<file path="config.mk">
export PLATFORM = asap7
export DESIGN_NAME = cmd_tx_arbiter
export DESIGN_NICKNAME = d
export VERILOG_FILES = /design/src/rtl/cmd_tx_arbiter.sv
export SDC_FILE = /design/constraint.sdc
export NUM_CORES = 1
export LEC_CHECK = 0
export BUFFER_PORTS_ARGS = -buffer_cell BUFx2_ASAP7_75t_R
export CORE_ASPECT_RATIO = 0.75
export CORE_MARGIN = 3
export CORE_UTILIZATION = 55
export CORNER = BC
export CTS_CLUSTER_DIAMETER = 30
export DETAILED_ROUTE_END_ITERATION = 8
export PLACE_DENSITY = 0.77
export RECOVER_POWER = 25
export SLEW_MARGIN = 20
export SYNTH_ARGS = -nofsm -noshare
export SYNTH_HDL_FRONTEND = slang
export SYNTH_SLANG_ARGS = --single-unit
</file>
<file path="constraint.sdc">
# times in ps, capacitances in fF
create_clock -name clk -period 240 [get_ports clk]
set_input_delay 48 -clock clk [delete_from_list [all_inputs] [get_ports clk]]
set_output_delay 48 -clock clk [all_outputs]
set_load 1 [all_outputs]
</file>
<file path="src/rtl/cmd_tx_arbiter.sv">
// cmd_tx_arbiter
//   Shares one command transmitter between NUM_REQ independent requesters.
//   The arbiter is round-robin and keeps one command outstanding at a time.
//   Each command has a completion timeout.
//   A minimum idle gap is enforced after every command.
//
// Ports
//   clk       system clock
//   rst_n     asynchronous active-low reset
//   req_vld   level request per requester, held until its req_ack/req_err
//   req_type  packed command types, requester i at [i*TYPE_W +: TYPE_W]
//   req_ack   one-cycle pulse: granted requester's command completed
//   req_err   one-cycle pulse: granted requester's command timed out
//   cmd_tx    one-cycle start pulse to the command engine
//   cmd_type  type of the current command, latched at grant
//   cmd_done  one-cycle completion pulse from the command engine
//   busy      high whenever the arbiter is not idle
//   grant_id  index of the current or most recently granted requester
module cmd_tx_arbiter #(
  parameter int NUM_REQ = 4,
  parameter int TYPE_W  = 2,
  parameter int TIMEOUT = 1023,
  parameter int GAP     = 10,
  localparam int ID_W   = (NUM_REQ > 1) ? $clog2(NUM_REQ) : 1
) (
  input  logic                      clk,
  input  logic                      rst_n,
  input  logic [NUM_REQ-1:0]        req_vld,
  input  logic [NUM_REQ*TYPE_W-1:0] req_type,
  output logic [NUM_REQ-1:0]        req_ack,
  output logic [NUM_REQ-1:0]        req_err,
  output logic                      cmd_tx,
  output logic [TYPE_W-1:0]         cmd_type,
  input  logic                      cmd_done,
  output logic                      busy,
  output logic [ID_W-1:0]           grant_id
);

  localparam int TIMER_W = 16;
  localparam int GAP_W   = 8;
  localparam logic [TIMER_W-1:0] TIMER_LAST = TIMER_W'(TIMEOUT - 1);
  localparam logic [GAP_W-1:0]   GAP_LAST   = GAP_W'((GAP > 0) ? GAP - 1 : 0);

  typedef enum logic [1:0] {
    S_IDLE,
    S_ISSUE,
    S_WAIT_DONE,
    S_GAP
  } state_t;

  state_t               state;
  state_t               state_next;
  logic [ID_W-1:0]      last;
  logic [TIMER_W-1:0]   timer;
  logic [GAP_W-1:0]     gap_cnt;

  logic                 win_found;
  logic [ID_W-1:0]      win_id;
  logic [ID_W:0]        cand;
  logic [TYPE_W-1:0]    win_type;
  logic [NUM_REQ-1:0]   grant_oh;
  logic                 done_hit;
  logic                 tout_hit;
  logic                 gap_end;

  // Round-robin search: start just above the last winner and wrap.
  // The first requester found with req_vld set wins.
  always_comb begin
    win_found = 1'b0;
    win_id    = '0;
    cand      = '0;
    for (int k = 1; k <= NUM_REQ; k++) begin
      cand = {1'b0, last} + (ID_W+1)'(k);
      if (cand >= (ID_W+1)'(NUM_REQ)) begin
        cand = cand - (ID_W+1)'(NUM_REQ);
      end
      if (!win_found && req_vld[cand[ID_W-1:0]]) begin
        win_found = 1'b1;
        win_id    = cand[ID_W-1:0];
      end
    end
  end

  // Select the winner's command type from the packed type bus.
  always_comb begin
    win_type = '0;
    for (int i = 0; i < NUM_REQ; i++) begin
      if (win_id == ID_W'(i)) begin
        win_type = req_type[i*TYPE_W +: TYPE_W];
      end
    end
  end

  assign grant_oh = NUM_REQ'(1) << grant_id;

  // If cmd_done and the timeout land in the same cycle, done wins.
  assign done_hit = (state == S_WAIT_DONE) && cmd_done;
  assign tout_hit = (state == S_WAIT_DONE) && !cmd_done && (timer == TIMER_LAST);
  assign gap_end  = (state == S_GAP) && (gap_cnt == GAP_LAST);

  // State register.
  always_ff @(posedge clk or negedge rst_n) begin
    if (!rst_n) begin
      state <= S_IDLE;
    end else begin
      state <= state_next;
    end
  end

  // Next-state logic.
  // With GAP=0 the GAP state is skipped so the arbiter is idle right after a command ends.
  always_comb begin
    state_next = state;
    unique case (state)
      S_IDLE: begin
        if (win_found) begin
          state_next = S_ISSUE;
        end
      end
      S_ISSUE: begin
        state_next = S_WAIT_DONE;
      end
      S_WAIT_DONE: begin
        if (done_hit || tout_hit) begin
          state_next = (GAP == 0) ? S_IDLE : S_GAP;
        end
      end
      S_GAP: begin
        if (gap_end) begin
          state_next = S_IDLE;
        end
      end
      default: state_next = S_IDLE;
    endcase
  end

  // Registered outputs and datapath.
  // cmd_tx and busy are registered from the next state.
  // They therefore line up exactly with ISSUE and non-IDLE.
  always_ff @(posedge clk or negedge rst_n) begin
    if (!rst_n) begin
      cmd_tx   <= 1'b0;
      busy     <= 1'b0;
      req_ack  <= '0;
      req_err  <= '0;
      grant_id <= '0;
      cmd_type <= '0;
      last     <= ID_W'(NUM_REQ - 1);
      timer    <= '0;
      gap_cnt  <= '0;
    end else begin
      cmd_tx  <= (state_next == S_ISSUE);
      busy    <= (state_next != S_IDLE);
      req_ack <= done_hit ? grant_oh : '0;
      req_err <= tout_hit ? grant_oh : '0;

      if (state == S_IDLE && win_found) begin
        grant_id <= win_id;
        cmd_type <= win_type;
        last     <= win_id;
      end

      if (state == S_ISSUE) begin
        timer <= '0;
      end else if (state == S_WAIT_DONE) begin
        timer <= timer + TIMER_W'(1);
      end

      if (state == S_GAP) begin
        gap_cnt <= gap_cnt + GAP_W'(1);
      end else begin
        gap_cnt <= '0;
      end
    end
  end

endmodule
</file>
# Word-level counts from Yosys, hierarchy flattened
# Cells that the tools add are included.
[totals]
wordCells = 88
output_inout_bits = 14
in_bits = 15
regBits = 42
[op_classes]
n_mux = 33
addsub = 10
eq_ne = 9
n_reduce_logical = 17
n_lt_le_gt_ge = 8
shifts = 1
[op_table]
columns = ["operator", "n"]
rows = [
  ["16-bit 2-to-1 mux", 2],
  ["2-bit 2-to-1 mux", 15],
  ["16-bit by 1-bit adder with 16-bit output (second input constant)", 1],
  ["16-bit by 10-bit == test with 1-bit output (second input constant)", 1],
  ["3-bit >= comparator (second input constant)", 4],
  ["2-bit by 3-bit < comparator with 1-bit output (second input constant)", 4],
  ["8-bit by 1-bit adder with 8-bit output (second input constant)", 1],
  ["1-bit binary-select mux with 2-bit select", 4],
  ["2-bit == test (second input constant)", 4],
  ["8-bit by 4-bit == test with 1-bit output (second input constant)", 1],
  ["1-bit logical AND", 8],
  ["1-bit 2-to-1 mux", 8],
  ["4-bit 2-to-1 mux", 2],
  ["8-bit 2-to-1 mux", 1],
  ["2-bit one-hot mux with 4 select lines", 1],
  ["2-bit by 1-bit subtractor with 2-bit output (second input constant)", 4],
  ["2-bit by 2-bit adder with 3-bit output (second input constant)", 2],
  ["2-bit by 1-bit == test with 1-bit output (second input constant)", 3],
  ["1-bit zero test", 4],
  ["2-bit zero test", 2],
  ["2-bit nonzero test", 2],
  ["1-bit by 2-bit left shift with 4-bit output (first input constant)", 1],
  ["2-bit by 1-bit adder with 3-bit output (second input constant)", 1],
  ["2-bit by 3-bit adder with 3-bit output (second input constant)", 1],
  ["1-bit logical OR", 1],
]

# Longest topological paths before layout
# Gate-level depths: netlist of the first run.
[depth]
ltp_word = 20
mapped_depth = 7
ltp_nobuf = 5

# Worst setup path before layout of the first run
# OpenSTA, ideal clock, no wires.
[synth_timing]
kind = "reg-to-reg"
startpoint = "reg timer[0]"
endpoint = "reg timer[15]"
t_required_ps = 234.8
arrival_time_ps = 208.6
path_buffers = 2
stages_incl_launch_ff = 8
period_less_slack_ps = 213.8
path_slack_ps = 26.2
setup_time_ps = 5.2
cell_sequence = "DFFASRHQNx1 > BUFx6f > OR2x2 > OR5x1 > BUFx6f > OR5x1 > OA211x2 > AO21x2"
[synth_between]
elab_chain_cells = 3
[synth_lines]
columns = ["item", "line", "source"]
rows = [
  ["start, declared", "54", "logic [TIMER_W-1:0] timer;"],
  ["start signal, assigned", "166", "timer <= timer + TIMER_W'(1);"],
  ["16-bit by 1-bit adder with 16-bit output", "166", ""],
  ["16-bit 2-to-1 mux", "165", "end else if (state == S_WAIT_DONE) begin"],
  ["16-bit 2-to-1 mux", "163", "if (state == S_ISSUE) begin"],
]
# No other way between the ends. The select of a mux whose other input is x is not followed.
# A chain may end at the register's enable or synchronous reset.

# Worst setup path in the final report of the first run
[layout_timing]
startpoint = "reg timer[1]"
endpoint = "reg timer[15]"
# The elaborated chain is that of the path after synthesis.

==> results.yml, run 1 <==
synthesis:
  synth.avg_cell_area_sq_um: 0.141
  synth_common_cells: "INVx1, DFFASRHQNx1, AND3x1"
  yosys.area.top_type: "DFFASRHQNx1"
  yosysMostFrequentCell: "INVx1"
  synth_top_area_share_pct: 47.8
  synthCells: 237
  synth-main-ff-cell: "DFFASRHQNx1"
  synth_warnings: 1
  synth_seq_cells: 42
  syn-cell-area_sq_um: 33.3
  ys_seq_area_share_pct: 47.8
  async_reset_ff_share_pct: 100
  synth_cell_types: 36
  synth.area.top_cells: "DFFASRHQNx1, INVx1, AND3x1"
sta:
  skew_ps: 4.28
  relSlewSlack_pct: 68.6
  max_freq_mhz: 4820
  worst_pin_slew_ps: 101
  setup_tns_ps: 0
  min_period_ps: 208
  setup_viol: 0
  hold_viol_final: 0
  rsz0062_at_grt: "no"
  finalCritPeriodShare_pct: 86.5
  slew_violations: 0
drt:
  routedWlPerCell_microns: 1.62
  drt-pass1-iter-count: 2
  remaining_drc_errors: 0
  viasPerCell: 6.28
  vias: 2273
  drtAntennaViolNets: 0
  wl_microns: 588
  first_iter_violations: 48
floorplanning:
  die_h_microns: 12.7
  initial_core_util_pct: 57.4
  dieArea_sq_um: 191
  die_w_microns: 15.0
  core_area_sq_um: 58.1
  rows: 24
  ios: 29
global_route:
  grt_use_m2_pct: 8.93
  grt_pass1_vias: 2087
  grt_use_m3_pct: 6.57
  grt_usage_pct: 3.81
  grt_overflow_total: 0
  busiest_layer: "M2"
  grt_max_degree: 32
  grt_pass1_wl_microns: 983
  grt_util_m4_pct: 2.42
clock_tree:
  ctsHtreeMaxLevel: 2
  clk_pin_slew_ps: 29
  clock_latency_ps: 41
  clk_path_buf_depth: 2
  root_buffer: "BUFx2"
  cts_resized: 0
  tritoncts: "built"
  numClockSinks: 42
  cts_buffers: 5
  holdBufCountCts: 0
  cts_setup_buffers: 0
setup_path:
  cp_slowest_cell: "DFFASRHQNx1"
  endpoint_kind: "flip-flop"
  worst-path-max-fanout: 6
  required_ps: 280
  crit_family: "simple AND/OR/NAND/NOR gates"
  crit_arrival_ps: 248
  path_cells: "OR2x2 -> OR5x1 -> OR5x1 -> OA211x2 -> AO21x2"
  critical_path_buf_inv_count: 0
  crit_path_start_kind: "flip-flop"
  critPathMaxStageDelay_ps: 57
  path_class: "flip-flop to flip-flop"
  cpMostUsedCell: "OR5x1"
pwr:
  power_frac_clock_pct: 16.3
  power.switching_fraction_pct: 40.3
  seq_power_share_pct: 42.3
  internal_power_mw: 0.470
  power.switching_mw: 0.317
  p_per_area_nw_per_um2: 20100
  p_leak_nw: 18.6
  max-vdd-ir-drop_uv: 5470
  power_frac_comb_pct: 41.4
job:
  drv_cap: 0
placed_design:
  dp.cells: 354
  dp_hpwl_microns: 469
  gp_congestion: 0.551
  port_buffers: 28
hold_path:
  worstHoldPathType: "primary input to async pin"
cells_and_area:
  fin_cells: 362
  fin_util_pct: 67.3
  drive_gt1_share_pct: 27.1
  nNetsFinal: 328
  antenna_cells: 0
  fillCellCount: 315
  syn_to_final_growth_pct: 17.3
run_status:
  status: "finished, final reports clean"
==> routing by layer <==
layer  routed length [microns]  vias up
M3                         257      105
M7                           0        -
M5                          15        0
M6                           0        0
M1                           -      909
M2                         245     1242
M4                          70       17
==> flip-flops by register name (all words and copies together), names as in the netlist, 2 cells and up <==
register  count
timer        16
gap_cnt       8
req_ack       4
req_err       4
cmd_type      2
grant_id      2
last          2
state         2
==> stage by stage <==
step	area, sq um	setup slack, ps	hold WS, ps	power [mW]
after detailed placement	38.5	34.9	49.4	0.666
after global routing	39.1	27.8	18.6	0.820
after floorplan	35.1	26.2	22.2	0.605
after global placement	38.5	38.7	48.3	0.662
final	39.1	32.3	19.1	0.788
after CTS	39.1	32.4	20.8	0.789
==> power groups by stage <==
stage,Sequential (mW),Combinational [mW],Clock (mW)
after global placement,0.338,0.324,0
after CTS,0.333,0.327,0.129
final,0.333,0.326,0.128
after global routing,0.338,0.344,0.137
after floorplan,0.322,0.283,0
after detailed placement,0.339,0.327,0
==> placed cells by master, fill, tap and decap left out, types with 2 or more instances in the layout <==
cell	instances
OR5x1	3
INVx1	50
AO221x1	5
AND2x2	11
TIEHIx1	42
OA221x2	2
AND3x1	21
AO21x1	16
BUFx3	7
OA211x2	6
AND4x1	2
OR4x1	4
XOR2x2	3
AOI21x1	3
OR3x1	5
OA21x2	2
AO22x1	3
AOI221x1	2
DFFASRHQNx1	42
AOI211x1	3
NOR2x1	8
AO32x1	2
OR2x2	9
BUFx2	34
NAND2x1	10
OAI21x1	3
OR3x4	4
AND5x1	3
==> logic make-up (layout without fill, tap and decap cells) <==
kind of cell,Yosys count,after routing,share of synthesized area [%]
compound gates,48,48,17.6
other cells,1,42,0.131
flops,42,42,47.8
xor+xnor,3,3,1.44
buf+inv,58,94,8.75
simple gates,85,85,24.3
==> layout make-up <==
| cell class | count | area, sq um | area share (%) |
|---|---|---|---|
| inverters | 51 | 2.25 | 5.74 |
| clock buffers | 6 | 0.437 | 1.12 |
| well taps | 48 | 1.40 | 3.58 |
| clock inverters | 2 | 0.160 | 0.410 |
| multi-input cells | 136 | 14.4 | 37.0 |
| tie cells | 42 | 1.84 | 4.70 |
| repair buffers | 35 | 2.65 | 6.79 |
| flip-flops and latches | 42 | 15.9 | 40.7 |
==> final timing paths <==
check,start,cells past startpoint,end,slack (ps)
setup reg to reg,timer[1]$_DFFE_PN0P_,5,timer[15]$_DFFE_PN0P_,32
hold reg to reg,grant_id[1]$_DFFE_PN0P_,1,req_ack[1]$_DFF_PN0_,48
min in group clk,cmd_done,3,req_ack[1]$_DFF_PN0_,38
hold / removal,rst_n,1,gap_cnt[2]$_DFF_PN0_,19
setup / recovery,timer[1]$_DFFE_PN0P_,5,timer[15]$_DFFE_PN0P_,32
max in group asynchronous,rst_n,2,state[1]$_DFF_PN0_,156
(Power assumes the default switching activity.)
==> run 2: changes to the inputs <==
clock period = 260 ps   (was 240 ps; I/O delays follow)
==> results.yml, run 2 (same netlist as run 1, synthesis figures left out) <==
run_status:
  status: "finished, final reports clean"
job:
  drv_cap: 0
sta:
  hold_viol_final: 0
  setup_tns_ps: 0
  setup_viol: 0
  skew_ps: 5.57
  rsz0062_at_grt: "no"
  slew_violations: 0
  max_freq_mhz: 4790
  relSlewSlack_pct: 74.6
  min_period_ps: 209
  finalCritPeriodShare_pct: 80.3
  worst_pin_slew_ps: 81.2
  timing.final.ws_setup_ps: 51.2
floorplanning:
  rows: 24
  initial_core_util_pct: 57.4
  die_w_microns: 15.0
  ios: 29
  dieArea_sq_um: 191
  core_area_sq_um: 58.1
  die_h_microns: 12.7
global_route:
  grt_pass1_vias: 2045
  grt_max_degree: 23
  grt_pass1_wl_microns: 975
  grt_overflow_total: 0
  grt_usage_pct: 3.81
setup_path:
  required_ps: 300
  r2r_end: "timer[15]$_DFFE_PN0P_"
  crit_path_start: "timer[1]$_DFFE_PN0P_"
  worst-path-max-fanout: 6
  crit_path_start_kind: "flip-flop"
  r2r_cells: 5
  crit-reg2reg-launch: "timer[1]$_DFFE_PN0P_"
  r2r_slack_ps: 51
  path_class: "flip-flop to flip-flop"
  endpoint_kind: "flip-flop"
  crit_arrival_ps: 248
clock_tree:
  clock_latency_ps: 42
  holdBufCountCts: 0
  clk_path_buf_depth: 2
  cts_buffers: 5
  ctsHtreeMaxLevel: 2
  root_buffer: "BUFx2"
  tritoncts: "built"
  numClockSinks: 42
  cts_setup_buffers: 0
  clk_pin_slew_ps: 34
  cts_resized: 0
pwr:
  power.switching_fraction_pct: 39.5
  power_frac_comb_pct: 39.9
  power.switching_mw: 0.298
  p_per_area_nw_per_um2: 19200
  power_mw: 0.755
  p_leak_nw: 18.8
  power_frac_clock_pct: 19.4
  seq_power_share_pct: 40.7
  max-vdd-ir-drop_uv: 5130
  internal_power_mw: 0.457
cells_and_area:
  largest_reg_flops: 16
  final_common_cell: "INVx1"
  largestRegisters: "timer: 16 flops, gap_cnt: 8 flops"
  fin_util_pct: 67.6
  syn_to_final_growth_pct: 17.8
  nNetsFinal: 328
  antenna_cells: 0
  final_area_sq_um: 39.3
  mostFrequentLayoutCells: "INVx1, DFFASRHQNx1, TIEHIx1"
  drive_gt1_share_pct: 27.1
  regMostFlops: "timer"
placed_design:
  place_area_sq_um: 38.5
  gp_congestion: 0.535
  port_buffers: 28
  pre_cts_ws_ps: 56.1
  dp_hpwl_microns: 479
hold_path:
  worstHoldPathType: "primary input to async pin"
drt:
  drt-pass1-iter-count: 4
  wl_microns: 605
  drtAntennaViolNets: 0
  remaining_drc_errors: 0
  first_iter_violations: 53
  wl_m2_microns: 258
  vias: 2342
  wl_m3_microns: 254
  viasPerCell: 6.47
  routedWlPerCell_microns: 1.67
  routed.top_layer: "M5"
  wl_m4_microns: 73
run 2: cell types whose count changed in the layout (fill, tap and decap cells not counted):
cell / before / now
BUFx12: 0 / 1
BUFx3: 7 / 6
INVx3: 1 / 0
INVx5: 0 / 1
run 2: area by class of cell:
cell class                      count  area [sq um]
Inverter                           51          2.25
Sequential cell                    42          15.9
Fill cell                         313          18.8
Tap cell                           48          1.40
Multi-Input combinational cell    136          14.4
Clock buffer                        6         0.598
Timing Repair Buffer               35          2.64
Tie cell                           42          1.84
Clock inverter                      2         0.190
run 2: power by group through the flow:
stage	Clock [mW]	Combinational (mW)	Sequential, mW
2_1_floorplan	0	0.261	0.298
3_5_place_dp	0	0.303	0.313
4_1_cts	0.148	0.303	0.307
5_1_grt	0.154	0.318	0.311
3_3_place_gp	0	0.300	0.312
6_report	0.146	0.301	0.308
run 2: metal layers:
metal,track usage [%],vias to the layer above
M6,0,0
M1,-,909
M5,1.00,0
M7,0,-
M3,6.23,134
M4,2.18,21
M2,9.31,1278
run 2: worst max-delay path by stage:
| stage | endpoint | slack (ps) | depth (start not counted) |
|---|---|---|---|
| 2_1_floorplan | timer[15]$_DFFE_PN0P_ | 46 | 7 |
| 3_3_place_gp | timer[15]$_DFFE_PN0P_ | 59 | 5 |
| 3_5_place_dp | timer[15]$_DFFE_PN0P_ | 56 | 5 |
| 4_1_cts | timer[15]$_DFFE_PN0P_ | 53 | 5 |
| 5_1_grt | timer[15]$_DFFE_PN0P_ | 47 | 5 |
| 6_report | timer[15]$_DFFE_PN0P_ | 51 | 5 |
run 2: per-stage QoR:
stage,hold slack [ps],std cells
floorplan,26.2,278
global placement,48.1,354
detailed placement,48.4,354
CTS,15.2,362
global route,11.1,362
finish,11.8,362
run 2: worst max-delay path: stages (launching register included):
cell	delay (ps)
DFFASRHQNx1	57
OR2x2	23
OR5x1	38
OR5x1	43
OA211x2	27
AO21x2	18
==> run 3: changes to the inputs <==
clock period = 200 ps   (was 260 ps; I/O delays follow)
==> results.yml, run 3 (same netlist as run 1, synthesis figures left out) <==
run_status:
  status: "finished, final reports clean"
cells_and_area:
  largest_reg_flops: 16
  drive_gt1_share_pct: 30.8
  final_common_cell: "INVx1"
  mostFrequentLayoutCells: "INVx1, DFFASRHQNx1, TIEHIx1"
  antenna_cells: 0
  fin_cells: 379
  fin_util_pct: 70.4
  largestRegisters: "timer: 16 flops, gap_cnt: 8 flops"
  nNetsFinal: 345
  syn_to_final_growth_pct: 22.7
  regMostFlops: "timer"
sta:
  setup_viol: 0
  skew_ps: 5.11
  hold_viol_final: 0
  finalCritPeriodShare_pct: 98.3
  worst_pin_slew_ps: 96.5
  slew_violations: 0
  rsz0062_at_grt: "no"
  holdWs_ps: 5.96
  min_period_ps: 197
  relSlewSlack_pct: 69.8
  max_freq_mhz: 5090
  timing.final.ws_setup_ps: 3.48
pwr:
  internal_power_mw: 0.601
  p_per_area_nw_per_um2: 24500
  power_frac_comb_pct: 46.4
  power.switching_fraction_pct: 39.9
  max-vdd-ir-drop_uv: 6470
  power_frac_clock_pct: 16.4
  power.switching_mw: 0.400
  seq_power_share_pct: 37.2
  p_leak_nw: 20.7
  power_mw: 1.00
floorplanning:
  initial_core_util_pct: 57.4
  die_w_microns: 15.0
  rows: 24
  die_h_microns: 12.7
  core_area_sq_um: 58.1
  ios: 29
  dieArea_sq_um: 191
drt:
  drtAntennaViolNets: 0
  vias: 2374
  wl_microns: 619
  first_iter_violations: 47
  remaining_drc_errors: 0
  drt-pass1-iter-count: 3
  viasPerCell: 6.26
  routedWlPerCell_microns: 1.63
placed_design:
  dp.cells: 368
  gp_congestion: 0.538
  dp_hpwl_microns: 496
  port_buffers: 28
  pre_cts_ws_ps: 3.57
clock_tree:
  ctsHtreeMaxLevel: 2
  root_buffer: "BUFx2"
  numClockSinks: 42
  clk_pin_slew_ps: 33
  holdBufCountCts: 0
  clock_latency_ps: 42
  cts_buffers: 5
  clk_path_buf_depth: 2
  tritoncts: "built"
global_route:
  grt_pass1_wl_microns: 999
  grt_overflow_total: 0
  grt_usage_pct: 3.90
  grt_max_degree: 27
  grt_pass1_vias: 2113
setup_path:
  r2r_end: "timer[15]$_DFFE_PN0P_"
  crit_path_start: "timer[5]$_DFFE_PN0P_"
  worst-path-max-fanout: 4
  required_ps: 240
  path_class: "flip-flop to flip-flop"
  r2r_cells: 5
  crit-reg2reg-launch: "timer[5]$_DFFE_PN0P_"
  endpoint_kind: "flip-flop"
  r2r_slack_ps: 3
  crit_arrival_ps: 237
  crit_path_start_kind: "flip-flop"
  endpoint: "timer[15]$_DFFE_PN0P_"
job:
  drv_cap: 0
hold_path:
  worstHoldPathType: "primary input to async pin"
-- run 3: cell types whose count changed in the layout (fill, tap and decap cells not counted) --
cell and change:
BUFx6f +1, INVx4 +1, CKINVDCx5p33 +1, BUFx3 +17
INVx5 -1, BUFx2 -1, BUFx12 -1
-- run 3: repair_timing --
action / in CTS / in global routing
hold endpoints to repair: 0 / 0
setup endpoints to repair: 1 / 2
setup buffers: 1 / 2
resized for setup: 0 / 0
pin swaps: 0 / 2
-- run 3: through the flow --
stage | instance area [sq um] | setup TNS (ps)
detailed placement | 39.8 | 0
finish | 40.9 | 0
CTS | 40.7 | 0
floorplan | 35.1 | -19.5
global placement | 39.8 | 0
global route | 40.9 | 0
-- run 3: final cells by class --
class | instances | area [sq um]
tie cells | 42 | 1.84
clock inverters | 3 | 0.496
fillers | 309 | 17.2
repair buffers | 52 | 4.20
inverters | 51 | 2.25
flip-flops and latches | 42 | 15.9
multi-input cells | 136 | 14.4
well taps | 48 | 1.40
clock buffers | 5 | 0.365
-- run 3: how the worst min path moves through the flow --
| stage | startpoint | end | slack (ps) | depth (start not counted) |
|---|---|---|---|---|
| detailed placement | grant_id[0]$_DFFE_PN0P_ | grant_id[0]$_DFFE_PN0P_ | 48 | 1 |
| global placement | timer[5]$_DFFE_PN0P_ | timer[5]$_DFFE_PN0P_ | 47 | 1 |
| floorplan | rst_n | last[0]$_DFFE_PN1P_ | 14 | 0 |
| global route | rst_n | cmd_tx$_DFF_PN0_ | 4 | 1 |
| finish | rst_n | cmd_tx$_DFF_PN0_ | 6 | 1 |
| CTS | rst_n | cmd_tx$_DFF_PN0_ | 7 | 1 |
-- run 3: power by group through the flow --
stage	Clock [mW]	Sequential (mW)	Combinational [mW]
2_1_floorplan	0	0.387	0.339
3_3_place_gp	0	0.378	0.462
3_5_place_dp	0	0.379	0.467
4_1_cts	0.165	0.371	0.467
5_1_grt	0.175	0.376	0.489
6_report	0.164	0.372	0.464
-- run 3: routing by layer --
layer  GRT usage (%)  routed length, microns  vias up  part of all wire [%]
M1                 -                       -      943                     -
M2              9.39                     264     1292                    43
M3              6.49                     274      116                    44
M4              2.22                      63       23                    10
M5              1.05                      17        0                   2.7
M6                 0                       0        0                     0
M7                 0                       0        -                     0
-- run 3: worst max-delay path, stage by stage, from the launching register on --
cell	delay, ps
DFFASRHQNx1	47
OR2x2	20
OR5x1	40
OR5x1	44
OA211x2	25
AO21x2	18
